$ cat src/rtl/lsu_wb_bridge.sv
// ---------------------------------------------------------------------------
// lsu_wb_bridge
//
// MEM-stage load/store unit that turns one RV32I load or store into a single
// Wishbone-classic transaction. It generates byte selects and lane-replicated
// store data, sign/zero-extends load data, and stalls the pipeline until the
// bus acknowledges. Misaligned or illegal accesses are flagged and never reach
// the bus.
//
// Optional feature (macro LSU_TIMEOUT_EN): abort a bus cycle that waits
// TIMEOUT_CYCLES cycles without ack, pulse o_bus_err, and return 0 for loads.
// Without the macro the bus waits indefinitely and o_bus_err is tied 0.
//
// Ports:
//   clk, rst          clock, synchronous active-high reset
//   i_req_M           MEM-stage instruction is a load/store
//   i_mem_write_M     1 = store, 0 = load
//   i_addr_M          byte address
//   i_write_data_M    right-aligned store data
//   i_funct3_M        access size / sign
//   o_read_data_M     registered, extended load result
//   o_stall_M         pipeline freeze request
//   o_misaligned      one-cycle pulse for misaligned/illegal access
//   o_bus_err         one-cycle pulse on timeout abort
//   o_wb_*, i_wb_*    Wishbone-classic master interface
//
// Handshake: a transaction is accepted in IDLE when i_req_M is high and the
// access is legal; cyc/stb then stay high until the first cycle i_wb_ack is
// sampled high (or a timeout fires), and drop at that same edge.
// ---------------------------------------------------------------------------
module lsu_wb_bridge #(
  parameter int DATA_WIDTH     = 32,
  parameter int ADDR_WIDTH     = 32,
  parameter int TIMEOUT_CYCLES = 255
) (
  input  logic                  clk,
  input  logic                  rst,
  input  logic                  i_req_M,
  input  logic                  i_mem_write_M,
  input  logic [ADDR_WIDTH-1:0] i_addr_M,
  input  logic [DATA_WIDTH-1:0] i_write_data_M,
  input  logic [2:0]            i_funct3_M,
  output logic [DATA_WIDTH-1:0] o_read_data_M,
  output logic                  o_stall_M,
  output logic                  o_misaligned,
  output logic                  o_bus_err,
  output logic                  o_wb_cyc,
  output logic                  o_wb_stb,
  output logic                  o_wb_we,
  output logic [3:0]            o_wb_sel,
  output logic [ADDR_WIDTH-1:0] o_wb_adr,
  output logic [DATA_WIDTH-1:0] o_wb_dat,
  input  logic [DATA_WIDTH-1:0] i_wb_dat,
  input  logic                  i_wb_ack
);

  if (DATA_WIDTH != 32) begin : g_bad_width
    $error("lsu_wb_bridge supports DATA_WIDTH = 32 only");
  end
  if (TIMEOUT_CYCLES < 1 || TIMEOUT_CYCLES > 255) begin : g_bad_timeout
    $error("lsu_wb_bridge TIMEOUT_CYCLES must be 1..255");
  end

  typedef enum logic [1:0] {IDLE, BUS, DONE} state_t;

  state_t                state_q, state_d;
  logic                  we_q;
  logic [ADDR_WIDTH-1:0] adr_q;
  logic [3:0]            sel_q;
  logic [31:0]           dat_q;
  logic [2:0]            f3_q;
  logic [1:0]            off_q;
  logic [31:0]           rdata_q;

  logic                  legal;
  logic                  accept;
  logic                  timeout_hit;
  logic [3:0]            sel_d;
  logic [31:0]           wdat_d;
  logic [31:0]           shifted;
  logic [31:0]           load_fmt;

  // Legality: half needs addr[0]=0, word needs addr[1:0]=0, funct3 011/110/111
  // are not loads/stores, and stores have no unsigned variants.
  always_comb begin
    legal = 1'b1;
    case (i_funct3_M)
      3'b001, 3'b101: if (i_addr_M[0]) legal = 1'b0;
      3'b010:         if (i_addr_M[1:0] != 2'b00) legal = 1'b0;
      3'b011, 3'b110, 3'b111: legal = 1'b0;
      default:        legal = 1'b1;
    endcase
    if (i_mem_write_M && i_funct3_M[2]) legal = 1'b0;
  end

  // Byte selects and lane-replicated store data; replication puts the
  // operand on every lane so sel alone picks the right one.
  always_comb begin
    sel_d  = 4'b1111;
    wdat_d = i_write_data_M;
    case (i_funct3_M[1:0])
      2'b00: begin
        sel_d  = 4'b0001 << i_addr_M[1:0];
        wdat_d = {4{i_write_data_M[7:0]}};
      end
      2'b01: begin
        sel_d  = 4'b0011 << i_addr_M[1:0];
        wdat_d = {2{i_write_data_M[15:0]}};
      end
      default: begin
        sel_d  = 4'b1111;
        wdat_d = i_write_data_M;
      end
    endcase
  end

  // Load formatting from the latched offset and funct3.
  always_comb begin
    shifted  = i_wb_dat >> {off_q, 3'b000};
    load_fmt = shifted;
    case (f3_q)
      3'b000:  load_fmt = {{24{shifted[7]}}, shifted[7:0]};
      3'b001:  load_fmt = {{16{shifted[15]}}, shifted[15:0]};
      3'b100:  load_fmt = {24'h0, shifted[7:0]};
      3'b101:  load_fmt = {16'h0, shifted[15:0]};
      default: load_fmt = shifted;
    endcase
  end

`ifdef LSU_TIMEOUT_EN
  logic [7:0] tmo_q;

  // Ack wins over a simultaneous timeout.
  assign timeout_hit = (state_q == BUS) && !i_wb_ack &&
                       (tmo_q == 8'(TIMEOUT_CYCLES - 1));

  // Held at 0 outside BUS so it reads 0 in the first BUS cycle.
  always_ff @(posedge clk) begin
    if (rst)                tmo_q <= 8'h0;
    else if (state_q != BUS) tmo_q <= 8'h0;
    else if (!i_wb_ack)     tmo_q <= tmo_q + 8'h1;
  end
`else
  assign timeout_hit = 1'b0;
`endif

  // Next-state and combinational outputs.
  always_comb begin
    state_d      = state_q;
    accept       = 1'b0;
    o_stall_M    = 1'b0;
    o_misaligned = 1'b0;
    o_bus_err    = 1'b0;
    case (state_q)
      IDLE: begin
        if (i_req_M) begin
          if (legal) begin
            accept    = 1'b1;
            o_stall_M = 1'b1;
            state_d   = BUS;
          end else begin
            o_misaligned = 1'b1;
          end
        end
      end
      BUS: begin
        o_stall_M = 1'b1;
        if (i_wb_ack) begin
          state_d = DONE;
        end else if (timeout_hit) begin
          o_bus_err = 1'b1;
          state_d   = DONE;
        end
      end
      DONE:    state_d = IDLE;
      default: state_d = IDLE;
    endcase
  end

  always_ff @(posedge clk) begin
    if (rst) begin
      state_q <= IDLE;
      we_q    <= 1'b0;
      adr_q   <= '0;
      sel_q   <= 4'h0;
      dat_q   <= 32'h0;
      f3_q    <= 3'h0;
      off_q   <= 2'h0;
      rdata_q <= 32'h0;
    end else begin
      state_q <= state_d;
      if (accept) begin
        we_q  <= i_mem_write_M;
        adr_q <= {i_addr_M[ADDR_WIDTH-1:2], 2'b00};
        sel_q <= sel_d;
        dat_q <= wdat_d;
        f3_q  <= i_funct3_M;
        off_q <= i_addr_M[1:0];
      end
      if (state_q == BUS && !we_q) begin
        if (i_wb_ack)         rdata_q <= load_fmt;
        else if (timeout_hit) rdata_q <= 32'h0;
      end
    end
  end

  assign o_wb_cyc      = (state_q == BUS);
  assign o_wb_stb      = (state_q == BUS);
  assign o_wb_we       = we_q & (state_q == BUS);
  assign o_wb_sel      = sel_q;
  assign o_wb_adr      = adr_q;
  assign o_wb_dat      = dat_q;
  assign o_read_data_M = rdata_q;

endmodule

$ cat config.mk
export PLATFORM = ihp-sg13g2
export DESIGN_NAME = lsu_wb_bridge
export DESIGN_NICKNAME = d
export VERILOG_FILES = /design/src/rtl/lsu_wb_bridge.sv
export SDC_FILE = /design/constraint.sdc
export NUM_CORES = 1
export LEC_CHECK = 0
export BUFFER_PORTS_ARGS = -buffer_cell sg13g2_buf_4
export CORE_MARGIN = 25
export CORE_UTILIZATION = 30
export DETAILED_ROUTE_END_ITERATION = 6
export GPL_TIMING_DRIVEN = 1
export PLACE_DENSITY = 0.61
export RECOVER_POWER = 25
export SETUP_SLACK_MARGIN = 0.3
export SLEW_MARGIN = 25
export SYNTH_ARGS = -nofsm -noshare
export SYNTH_HDL_FRONTEND = slang
export SYNTH_SLANG_ARGS = --single-unit
$ cat constraint.sdc
create_clock -name clk -period 1.8 [get_ports clk]
set_clock_uncertainty 0.15 [all_clocks]
set_input_delay 0.09 -clock clk [delete_from_list [all_inputs] [get_ports clk]]
set_output_delay 0.09 -clock clk [all_outputs]
set_load 0.1 [all_outputs]
==> results.py, run 1 <==
metrics = {
    "placement": {
        "gp_congestion": 0.5900,
        "dp_hpwl_um": 25630,
        "place.port_buffers": 206,
        "place_area_mm2": 0.01414,
        "pre_cts_slack_ns": 0.3566,
    },
    "sta": {
        "worst_pin_slew_ns": 0.4660,
        "fin_tns_setup_ns": 0,
        "setup_ws_ns": 0.3991,
        "fmax_ghz": 0.7138,
        "slew_headroom_pct": 81.41,
        "slew_violations": 0,
        "period_needed_ns": 1.401,
        "final-hold-violation-count": 0,
        "setup_viol": 0,
        "drv_fanout": 1,
        "rsz0062_at_grt": "true",
        "holdWs_ns": 0.03627,
        "period_share_pct": 77.83,
    },
    "synthesis": {
        "synthTopCellsByArea": "dfrbpq_1 50%, mux2_1 8.8%, a21oi_1 7.6%, nand3_1 5.8%, o21ai_1 4.9%",
        "synth_compound_area_share_pct": 16.71,
        "ys_ff_latch": 106,
        "ys_warn_count": 1,
        "syn_inst": 623,
        "synth_xor_area_share_pct": 0.1411,
        "ys_seq_area_share_pct": 50.50,
        "synth_area_per_cell_um2": 16.51,
        "yosys.area_share.simple_pct": 16.32,
        "synth_cell_types": 28,
        "synth.largest_area_cell": "dfrbpq_1",
        "synth.mux.area_fraction_pct": 8.822,
        "synthFlopType": "dfrbpq_1",
        "yosysMostFrequentCell": "dfrbpq_1",
        "yosys.area.top_type_share_pct": 50.50,
        "syn-cell-area_mm2": 0.01028,
        "ys_top_cells_by_count": "106 x dfrbpq_1, 86 x a21oi_1, 66 x nand3_1",
        "synth_comb_area_leader": "compound AO/OA/AOI/OAI gates",
    },
    "critical_path": {
        "required_ns": 1.81,
        "path_max_fanout": 8,
        "criticalPathCategory": "flop to flop",
        "endpoint_kind": "flop",
        "r2r_setup_slack_ns": 0.40,
        "ff2ff_path_depth": 7,
        "cp_data_arrival_time_ns": 1.41,
        "cp_cell_sequence": "nand2b_2 -> inv_4 -> nand3b_1 -> buf_2 -> nor4_2 -> buf_1 -> a221oi_1",
        "worst_r2r_endpoint": "o_read_data_M[17]",
        "worstReg2RegStart": "state_q[1]",
        "critPathSlowestCell": "buf_1",
        "startpoint_type": "flop",
        "max_stage_delay_ns": 0.21,
        "crit_family": "simple AND/OR/NAND/NOR gates",
        "crit_buf_inv": 3,
    },
    "finish": {
        "diodes": 0,
        "fillers": 1941,
        "final_area_mm2": 0.01618,
        "syn_to_final_growth_pct": 57.30,
        "final_net_count": 1176,
        "final_layout_size_suffix_gt1_share_pct": 17.75,
    },
    "drt": {
        "first_pass_iters": 4,
        "first_iter_violations": 256,
        "post_drt_wl_per_cell_um": 29.24,
        "ant_nets": 0,
        "drcViolationCount": 0,
        "vias_per_cell": 5.436,
        "wl_metal3_um": 15470,
        "metal2Wirelength_um": 15660,
        "vias": 5849,
        "dr_wl_metal4_um": 336,
        "postRouteWirelength_um": 31470,
    },
    "global_routing": {
        "grt_pass1_wl_um": 46770,
        "track_usage_pct": 7.616,
        "grt_max_degree": 17,
        "grt_overflow_total": 0,
        "antenna_found_initial": 0,
        "grt_pass1_vias": 6410,
    },
    "run_status": {
        "status": "finished, violations left",
        "violations": "max-fanout violations",
    },
    "power": {
        "p_per_area_mw_per_mm2": 407.9,
        "finalPower_mw": 6.598,
        "p_leak_nw": 1205,
        "ir_worst_vdd_uv": 4342,
    },
    "clock_network": {
        "cts_buffers": 17,
        "htree_levels": 4,
        "cts_tree": "built",
        "cts_root_buf": "buf_8",
        "cts_buffer_depth": 2,
        "clk_pin_slew_worst_paths_ns": 0.03,
        "clkLatencyLatePin_ns": 0.30,
        "numClockSinks": 106,
    },
    "worst_hold_path": {
        "min_path_type": "primary input to flop",
        "hold_depth": 5,
        "hold_path_end": "o_wb_sel[3]",
        "min-delay-start": "i_funct3_M[0]",
    },
    "floorplan": {
        "die_h_um": 235.2,
        "ios": 210,
        "start_util_pct": 30.75,
        "die_area_mm2": 0.05530,
        "die_x_um": 235.2,
        "taps": 0,
        "core_mm2": 0.03344,
        "num_rows": 48,
    },
    "run": {
        "maxCapViolCount": 0,
    },
}
==> how the worst max path moves through the flow <==
stage	to	slack, ns	cells after the start	start
2_1_floorplan	o_stall_M	0.39	8	i_funct3_M[0]
3_3_place_gp	o_read_data_M[0]	0.38	8	state_q[1]
3_5_place_dp	o_read_data_M[7]	0.36	8	state_q[1]
4_1_cts	o_misaligned	0.35	6	state_q[0]
5_1_grt	o_read_data_M[29]	0.27	7	state_q[1]
6_report	o_read_data_M[17]	0.40	7	state_q[1]
==> tightest hold or removal path, cell delays in order <==
cell      delay, ns
buf_4          0.07
nand2b_1       0.05
a21oi_1        0.07
nor4_1         0.11
nor3_1         0.06
==> state kept, by name (all words and copies together), names as in the netlist <==
register / flops
f3_q: 3
o_read_data_M: 32
o_wb_adr: 30
o_wb_dat: 32
o_wb_sel: 4
off_q: 2
state_q: 2
we_q: 1
==> stage by stage <==
| stage | util, % | std cells |
|---|---|---|
| 2_1_floorplan | - | 730 |
| 3_3_place_gp | 42.29 | 954 |
| 3_5_place_dp | 42.29 | 954 |
| 4_1_cts | 49.41 | 1075 |
| 5_1_grt | 48.37 | 1076 |
| 6_report | 48.37 | 1076 |
==> layout make-up <==
class                           instances  area, um2  area share (%)
Tie cell                              109      791.1           4.890
Timing Repair Buffer                  395       4917           30.39
Inverter                               30      168.7           1.043
Sequential cell                       106       5193           32.10
Multi-Input combinational cell        413       4326           26.74
Clock inverter                          6      32.66          0.2019
Clock buffer                           17      749.3           4.632
==> logic make-up after synthesis <==
logic type,after synthesis
XOR/XNOR,1
AO/OA/AOI/OAI,173
flip-flops,106
AND/OR/NAND/NOR,189
other,2
multiplexers,50
buffers and inverters,102
==> power by group <==
group	switching [mW]	internal (mW)	total (mW)
logic	0.743	0.451	1.19
clock network	0.695	1.34	2.04
registers	0.0432	3.32	3.37
==> cells in the final DEF, fill, tap and decap left out <==
master,synthesis,routed
nor2b_1,2,2
tielo,1,3
buf_4,3,157
nor2_2,0,2
and2_1,3,3
o21ai_1,55,55
a221oi_1,25,25
nand2b_1,9,9
nand3b_1,2,2
buf_16,0,16
nor4_1,5,5
nor4_2,1,1
a21oi_1,86,86
mux2_1,50,50
a22oi_1,7,7
nand2_1,37,37
inv_4,1,1
dlygate4sd3_1,0,98
or2_1,15,15
buf_8,1,1
nor2_1,6,4
dfrbpq_1,106,106
and3_1,2,2
inv_1,29,35
tiehi,1,106
nor3_1,40,40
nand3_1,66,66
buf_2,16,12
xor2_1,1,1
buf_1,52,128
nand2b_2,1,1
==> routing by layer <==
| layer | track usage (%) | vias to the layer above | share of wire (%) |
|---|---|---|---|
| Metal4 | 0 | 0 | 1.1 |
| Metal1 | - | 3085 | - |
| Metal2 | 17.69 | 2679 | 50 |
| Metal5 | 0 | - | 0 |
| Metal3 | 13.20 | 85 | 49 |
==> repair_timing <==
item	CTS	global route
setup endpoints to repair	0	14
endpoints found under the hold margin	105	0
resized for setup	0	3
hold buffers	98	0
setup buffers	0	1
(Power assumes the default switching activity.)
==> inputs of run 2 (changes only) <==
--- a/config.mk
+++ b/config.mk
@@ -10,7 +10,7 @@
 export CORE_UTILIZATION = 30
 export DETAILED_ROUTE_END_ITERATION = 6
 export GPL_TIMING_DRIVEN = 1
-export PLACE_DENSITY = 0.61
+export PLACE_DENSITY = 0.63
 export RECOVER_POWER = 25
 export SETUP_SLACK_MARGIN = 0.3
 export SLEW_MARGIN = 25
==> constraint.sdc (replaced) <==
create_clock -name clk -period 1.2 [get_ports clk]
set_clock_uncertainty 0.15 [all_clocks]
set_input_delay 0.06 -clock clk [delete_from_list [all_inputs] [get_ports clk]]
set_output_delay 0.06 -clock clk [all_outputs]
set_load 0.1 [all_outputs]
==> run 2 against run 1 <==
  * The run ends with max-fanout violations, negative setup slack unresolved
  * Largest power group unchanged
  * Highest routed layer unchanged
  * Cell area up 20%
  * Power up 60%
  * Die area unchanged
==> results.py, run 2 (synthesis gave the netlist of run 1 again) <==
metrics = {
    "critical_path": {
        "endpoint_kind": "flop",
        "path_max_fanout": 4,
        "cp_data_arrival_time_ns": 1.37,
        "startpoint_type": "flop",
        "criticalPathCategory": "flop to flop",
        "required_ns": 1.22,
    },
    "worst_hold_path": {
        "min_path_type": "primary input to flop",
    },
    "global_routing": {
        "grt_pass1_vias": 6635,
        "grt_use_metal4_pct": 0,
        "grt_use_metal3_pct": 13.51,
        "antenna_found_initial": 0,
        "grt_max_degree": 17,
        "grt_pass1_wl_um": 49350,
        "track_usage_pct": 7.997,
        "busiest_layer": "Metal2",
        "grt_overflow_total": 0,
        "metal2_usage_pct": 19.03,
    },
    "sta": {
        "period_needed_ns": 1.353,
        "slew_headroom_pct": 88.81,
        "rsz0062_at_grt": "true",
        "holdWs_ns": 0.02542,
        "period_share_pct": 112.7,
        "fin_tns_setup_ns": -4.791,
        "setup_viol": 81,
        "final-hold-violation-count": 0,
        "slew_violations": 0,
        "setup_ws_ns": -0.1529,
        "drv_fanout": 1,
        "fmax_ghz": 0.7392,
        "worst_pin_slew_ns": 0.2807,
    },
    "floorplan": {
        "die_area_mm2": 0.05530,
        "die_h_um": 235.2,
        "ios": 210,
        "core_mm2": 0.03344,
        "num_rows": 48,
        "taps": 0,
        "start_util_pct": 30.75,
        "die_x_um": 235.2,
    },
    "drt": {
        "post_drt_wl_per_cell_um": 29.62,
        "first_pass_iters": 4,
        "vias": 6023,
        "vias_per_cell": 5.297,
        "first_iter_violations": 299,
        "drcViolationCount": 0,
        "postRouteWirelength_um": 33680,
        "ant_nets": 0,
    },
    "placement": {
        "place_area_mm2": 0.01486,
        "dp_hpwl_um": 25380,
        "placedCellCount": 991,
        "place.port_buffers": 206,
        "pre_cts_slack_ns": -0.2329,
        "gp_congestion": 0.5914,
    },
    "finish": {
        "final_cells": 1137,
        "final_core_util_pct": 58.12,
        "final_net_count": 1237,
        "final_area_mm2": 0.01944,
        "mostFrequentLayoutCell": "buf_4",
        "diodes": 0,
        "final_layout_size_suffix_gt1_share_pct": 36.85,
        "syn_to_final_growth_pct": 89.01,
        "layout_common_cells": "111 x buf_4, 106 x tiehi, 104 x buf_8, 94 x dlygate4sd3_1, 70 x buf_1",
        "fillers": 1724,
    },
    "run_status": {
        "violations": "max-fanout violations, negative setup slack",
        "status": "finished, violations left",
    },
    "power": {
        "finalPower_mw": 10.55,
        "ir_worst_vdd_uv": 10600,
        "p_leak_nw": 1096,
        "p_per_area_mw_per_mm2": 543.0,
    },
    "clock_network": {
        "cts_buffer_depth": 2,
        "htree_levels": 4,
        "clkLatencyLatePin_ns": 0.30,
        "cts_buffers": 17,
        "cts_root_buf": "buf_8",
        "clk_pin_slew_worst_paths_ns": 0.03,
        "cts_tree": "built",
        "numClockSinks": 106,
    },
    "run": {
        "maxCapViolCount": 0,
    },
}
[run 2: cell count changes in the layout (fill, tap and decap cells not counted), sizes merged]
cell | previous run | this run
dlygate4sd3 | 98 | 94
buf | 314 | 379
[run 2: what timing repair did]
action / in CTS / in global routing
endpoints found under the setup margin: 192 / 158
resized for setup: 191 / 97
hold endpoints to repair: 102 / 0
setup buffers: 15 / 14
pin swaps: 42 / 54
hold buffers: 94 / 0
[run 2: per-layer routing]
metal | routed length (um) | vias to the layer above
Metal3 | 15620 | 76
Metal1 | - | 3219
Metal5 | 0 | -
Metal4 | 382 | 0
Metal2 | 17680 | 2728
[run 2: report_power, final]
part	internal, mW	switching (mW)
registers	5.01	0.0889
clock network	2.01	1.06
logic	1.15	1.24
[run 2: critical path, cell delays in order, from the launching register on]
cell,delay (ns)
dfrbpq_1,0.18
nand2b_2,0.15
inv_8,0.03
nand3b_1,0.12
buf_8,0.11
nor4_2,0.20
buf_1,0.12
buf_2,0.09
a221oi_1,0.07
[run 2: final timing paths]
path | startpoint | endpoint | slack [ns] | cells after the start
setup / recovery | state_q[1] | o_read_data_M[23] | -0.15 | 8
hold / removal | i_wb_ack | o_read_data_M[19] | 0.03 | 5
setup reg to reg | state_q[1] | o_read_data_M[23] | -0.15 | 8
hold reg to reg | o_wb_dat[12] | o_wb_dat[12] | 0.14 | 2
[run 2: cell type report]
class	instances	area, um2	share of cell area [%]
timing repair buffer	456	7662	39.42
sequential	106	5262	27.07
multi-input combinational	413	4765	24.51
tie	109	791.1	4.070
clock buffer	17	749.3	3.855
inverter	30	176.0	0.9054
clock inverter	6	32.66	0.1680
==> inputs of run 3 (changes only) <==
--- a/config.mk
+++ b/config.mk
@@ -5,12 +5,12 @@
 export SDC_FILE = /design/constraint.sdc
 export NUM_CORES = 1
 export LEC_CHECK = 0
-export BUFFER_PORTS_ARGS = -buffer_cell sg13g2_buf_4
 export CORE_MARGIN = 25
 export CORE_UTILIZATION = 30
 export DETAILED_ROUTE_END_ITERATION = 6
+export DONT_BUFFER_PORTS = 1
 export GPL_TIMING_DRIVEN = 1
-export PLACE_DENSITY = 0.63
+export PLACE_DENSITY = 0.55
 export RECOVER_POWER = 25
 export SETUP_SLACK_MARGIN = 0.3
 export SLEW_MARGIN = 25
==> run 3 against run 2 <==
  * The flow finishes with violations (negative hold slack, max-fanout violations, negative setup slack)
  * Cell area decreased by 12%
  * Highest routed layer is now Metal5
  * Critical path type is now flop to output pin
  * Clock power barely moved
  * Critical endpoint is now o_misaligned
  * Die area did not move
  * Combinational power fell by 15%
  * Largest cell class unchanged
  * First-iteration DRC count shrank 0.67%
  * Critical path depth rose by 1
==> results.py, run 3 (synthesis gave the netlist of run 1 again) <==
metrics = {
    "finish": {
        "layout_common_cells": "111 x buf_8, 106 x tiehi, 66 x nand3_1, 63 x a21oi_1, 62 x dfrbpq_1",
        "fillers": 1845,
        "final_core_util_pct": 51.05,
        "diodes": 0,
        "syn_to_final_growth_pct": 66.00,
        "final_net_count": 1071,
        "final_layout_size_suffix_gt1_share_pct": 32.54,
        "mostFrequentLayoutCell": "buf_8",
    },
    "placement": {
        "gp_congestion": 0.5809,
        "dp_hpwl_um": 23690,
        "place.port_buffers": 0,
        "pre_cts_slack_ns": -0.3483,
    },
    "global_routing": {
        "grt_pass1_wl_um": 46860,
        "track_usage_pct": 7.719,
        "grt_pass1_vias": 5874,
        "grt_overflow_total": 0,
        "grt_max_degree": 107,
        "antenna_found_initial": 0,
    },
    "sta": {
        "slew_violations": 0,
        "final-hold-violation-count": 106,
        "rsz0062_at_grt": "true",
        "fmax_ghz": 0.7334,
        "setup_viol": 92,
        "drv_fanout": 1,
        "holdWs_ns": -0.3249,
        "period_needed_ns": 1.363,
        "period_share_pct": 113.6,
        "setup_ws_ns": -0.1634,
        "slew_headroom_pct": 88.59,
        "worst_pin_slew_ns": 0.2862,
    },
    "clock_network": {
        "numClockSinks": 106,
        "cts_tree": "built",
        "htree_levels": 4,
        "clk_pin_slew_worst_paths_ns": 0.03,
        "cts_buffer_depth": 2,
        "cts_buffers": 17,
        "cts_root_buf": "buf_8",
        "clkLatencyLatePin_ns": 0.30,
        "cts_hold_buf": 52,
    },
    "critical_path": {
        "worst_r2r_endpoint": "o_wb_dat[7]",
        "path_max_fanout": 2,
        "ff2ff_path_depth": 11,
        "endpoint_kind": "output pin",
        "r2r_setup_slack_ns": -0.15,
        "startpoint_type": "flop",
        "required_ns": 0.99,
        "worstReg2RegStart": "state_q[1]",
        "cp_data_arrival_time_ns": 1.15,
        "criticalPathCategory": "flop to output pin",
    },
    "drt": {
        "vias_per_cell": 5.798,
        "vias": 5630,
        "dr_wl_metal4_um": 396,
        "first_iter_violations": 297,
        "post_drt_wl_per_cell_um": 33.78,
        "wl_metal3_um": 14840,
        "drcViolationCount": 0,
        "metal2Wirelength_um": 17550,
        "first_pass_iters": 4,
        "postRouteWirelength_um": 32800,
        "ant_nets": 0,
    },
    "power": {
        "ir_worst_vdd_uv": 6502,
        "finalPower_mw": 10.23,
        "p_leak_nw": 1202,
        "p_per_area_mw_per_mm2": 599.1,
    },
    "worst_hold_path": {
        "min_path_type": "primary input to flop",
        "hold_depth": 1,
        "hold_path_end": "o_read_data_M[22]",
        "min-delay-start": "rst",
    },
    "floorplan": {
        "start_util_pct": 30.75,
        "die_area_mm2": 0.05530,
        "die_x_um": 235.2,
        "taps": 0,
        "num_rows": 48,
        "core_mm2": 0.03344,
        "ios": 210,
        "die_h_um": 235.2,
    },
    "run_status": {
        "violations": "negative hold slack, max-fanout violations, negative setup slack",
        "status": "finished, violations left",
    },
    "run": {
        "maxCapViolCount": 0,
    },
}
run 3: cell count changes in the layout (fill, tap and decap cells not counted), moves of 7 or more:
| cell | delta |
|---|---|
| buf_4 | -101 |
| dlygate4sd3_1 | -42 |
| nor3_2 | -9 |
| buf_8 | +7 |
| buf_1 | -20 |
| nor3_1 | +9 |
| buf_2 | -7 |
run 3: area by class of cell:
cell class	count	area [um2]	share of cell area [%]
multi-input combinational	413	4719	27.64
tie	109	791.1	4.634
clock inverter	6	32.66	0.1913
inverter	30	176.0	1.031
timing repair buffer	290	5331	31.23
clock buffer	17	749.3	4.389
sequential	106	5273	30.89
run 3: per-layer routing:
metal | GRT usage (%) | vias to the layer above | part of all wire, %
Metal3 | 12.47 | 83 | 45
Metal4 | 0.1110 | 4 | 1.2
Metal2 | 18.98 | 2668 | 54
Metal1 | - | 2875 | -
Metal5 | 0 | - | 0.027
run 3: how the worst max path moves through the flow:
stage | slack, ns | startpoint | endpoint | cells past startpoint
after floorplan | -0.14 | state_q[1] | o_read_data_M[16] | 7
after global routing | -0.25 | state_q[1] | o_misaligned | 9
final | -0.16 | state_q[1] | o_misaligned | 9
after global placement | -0.05 | i_funct3_M[0] | o_wb_dat[22] | 6
after detailed placement | -0.35 | state_q[1] | o_wb_dat[27] | 9
after CTS | -0.14 | state_q[1] | o_stall_M | 8
run 3: through the flow:
step / area, um2 / hold slack (ns) / instances / TNS, ns
3_5_place_dp: 12620 / 0.02885 / 864 / -4.619
6_report: 17070 / -0.3249 / 971 / -6.985
5_1_grt: 17070 / -0.3322 / 971 / -15.83
2_1_floorplan: 11720 / 0.02398 / 730 / -1.728
4_1_cts: 16520 / -0.2987 / 953 / -3.100
3_3_place_gp: 12610 / 0.02636 / 862 / -0.6024
run 3: timing repair:
action,4_1_cts,5_1_grt
endpoints found under the setup margin,208,166
gates resized for setup,314,115
pin swaps,29,60
setup buffers,14,15
gates cloned,0,0
endpoints found under the hold margin,106,106
run 3: critical path, stage by stage (launching register included):
cell and delay, ns:
dfrbpq_1 0.17, buf_2 0.07, nor2_2 0.06, buf_1 0.08
nand2_2 0.06, buf_8 0.09, buf_16 0.07, buf_16 0.07
nor2_2 0.06, buf_8 0.12
run 3: where the power goes:
part | total, mW | internal [mW] | switching [mW]
combinational | 2.03 | 0.896 | 1.13
sequential | 5.10 | 5.01 | 0.0874
clock | 3.10 | 2.01 | 1.09
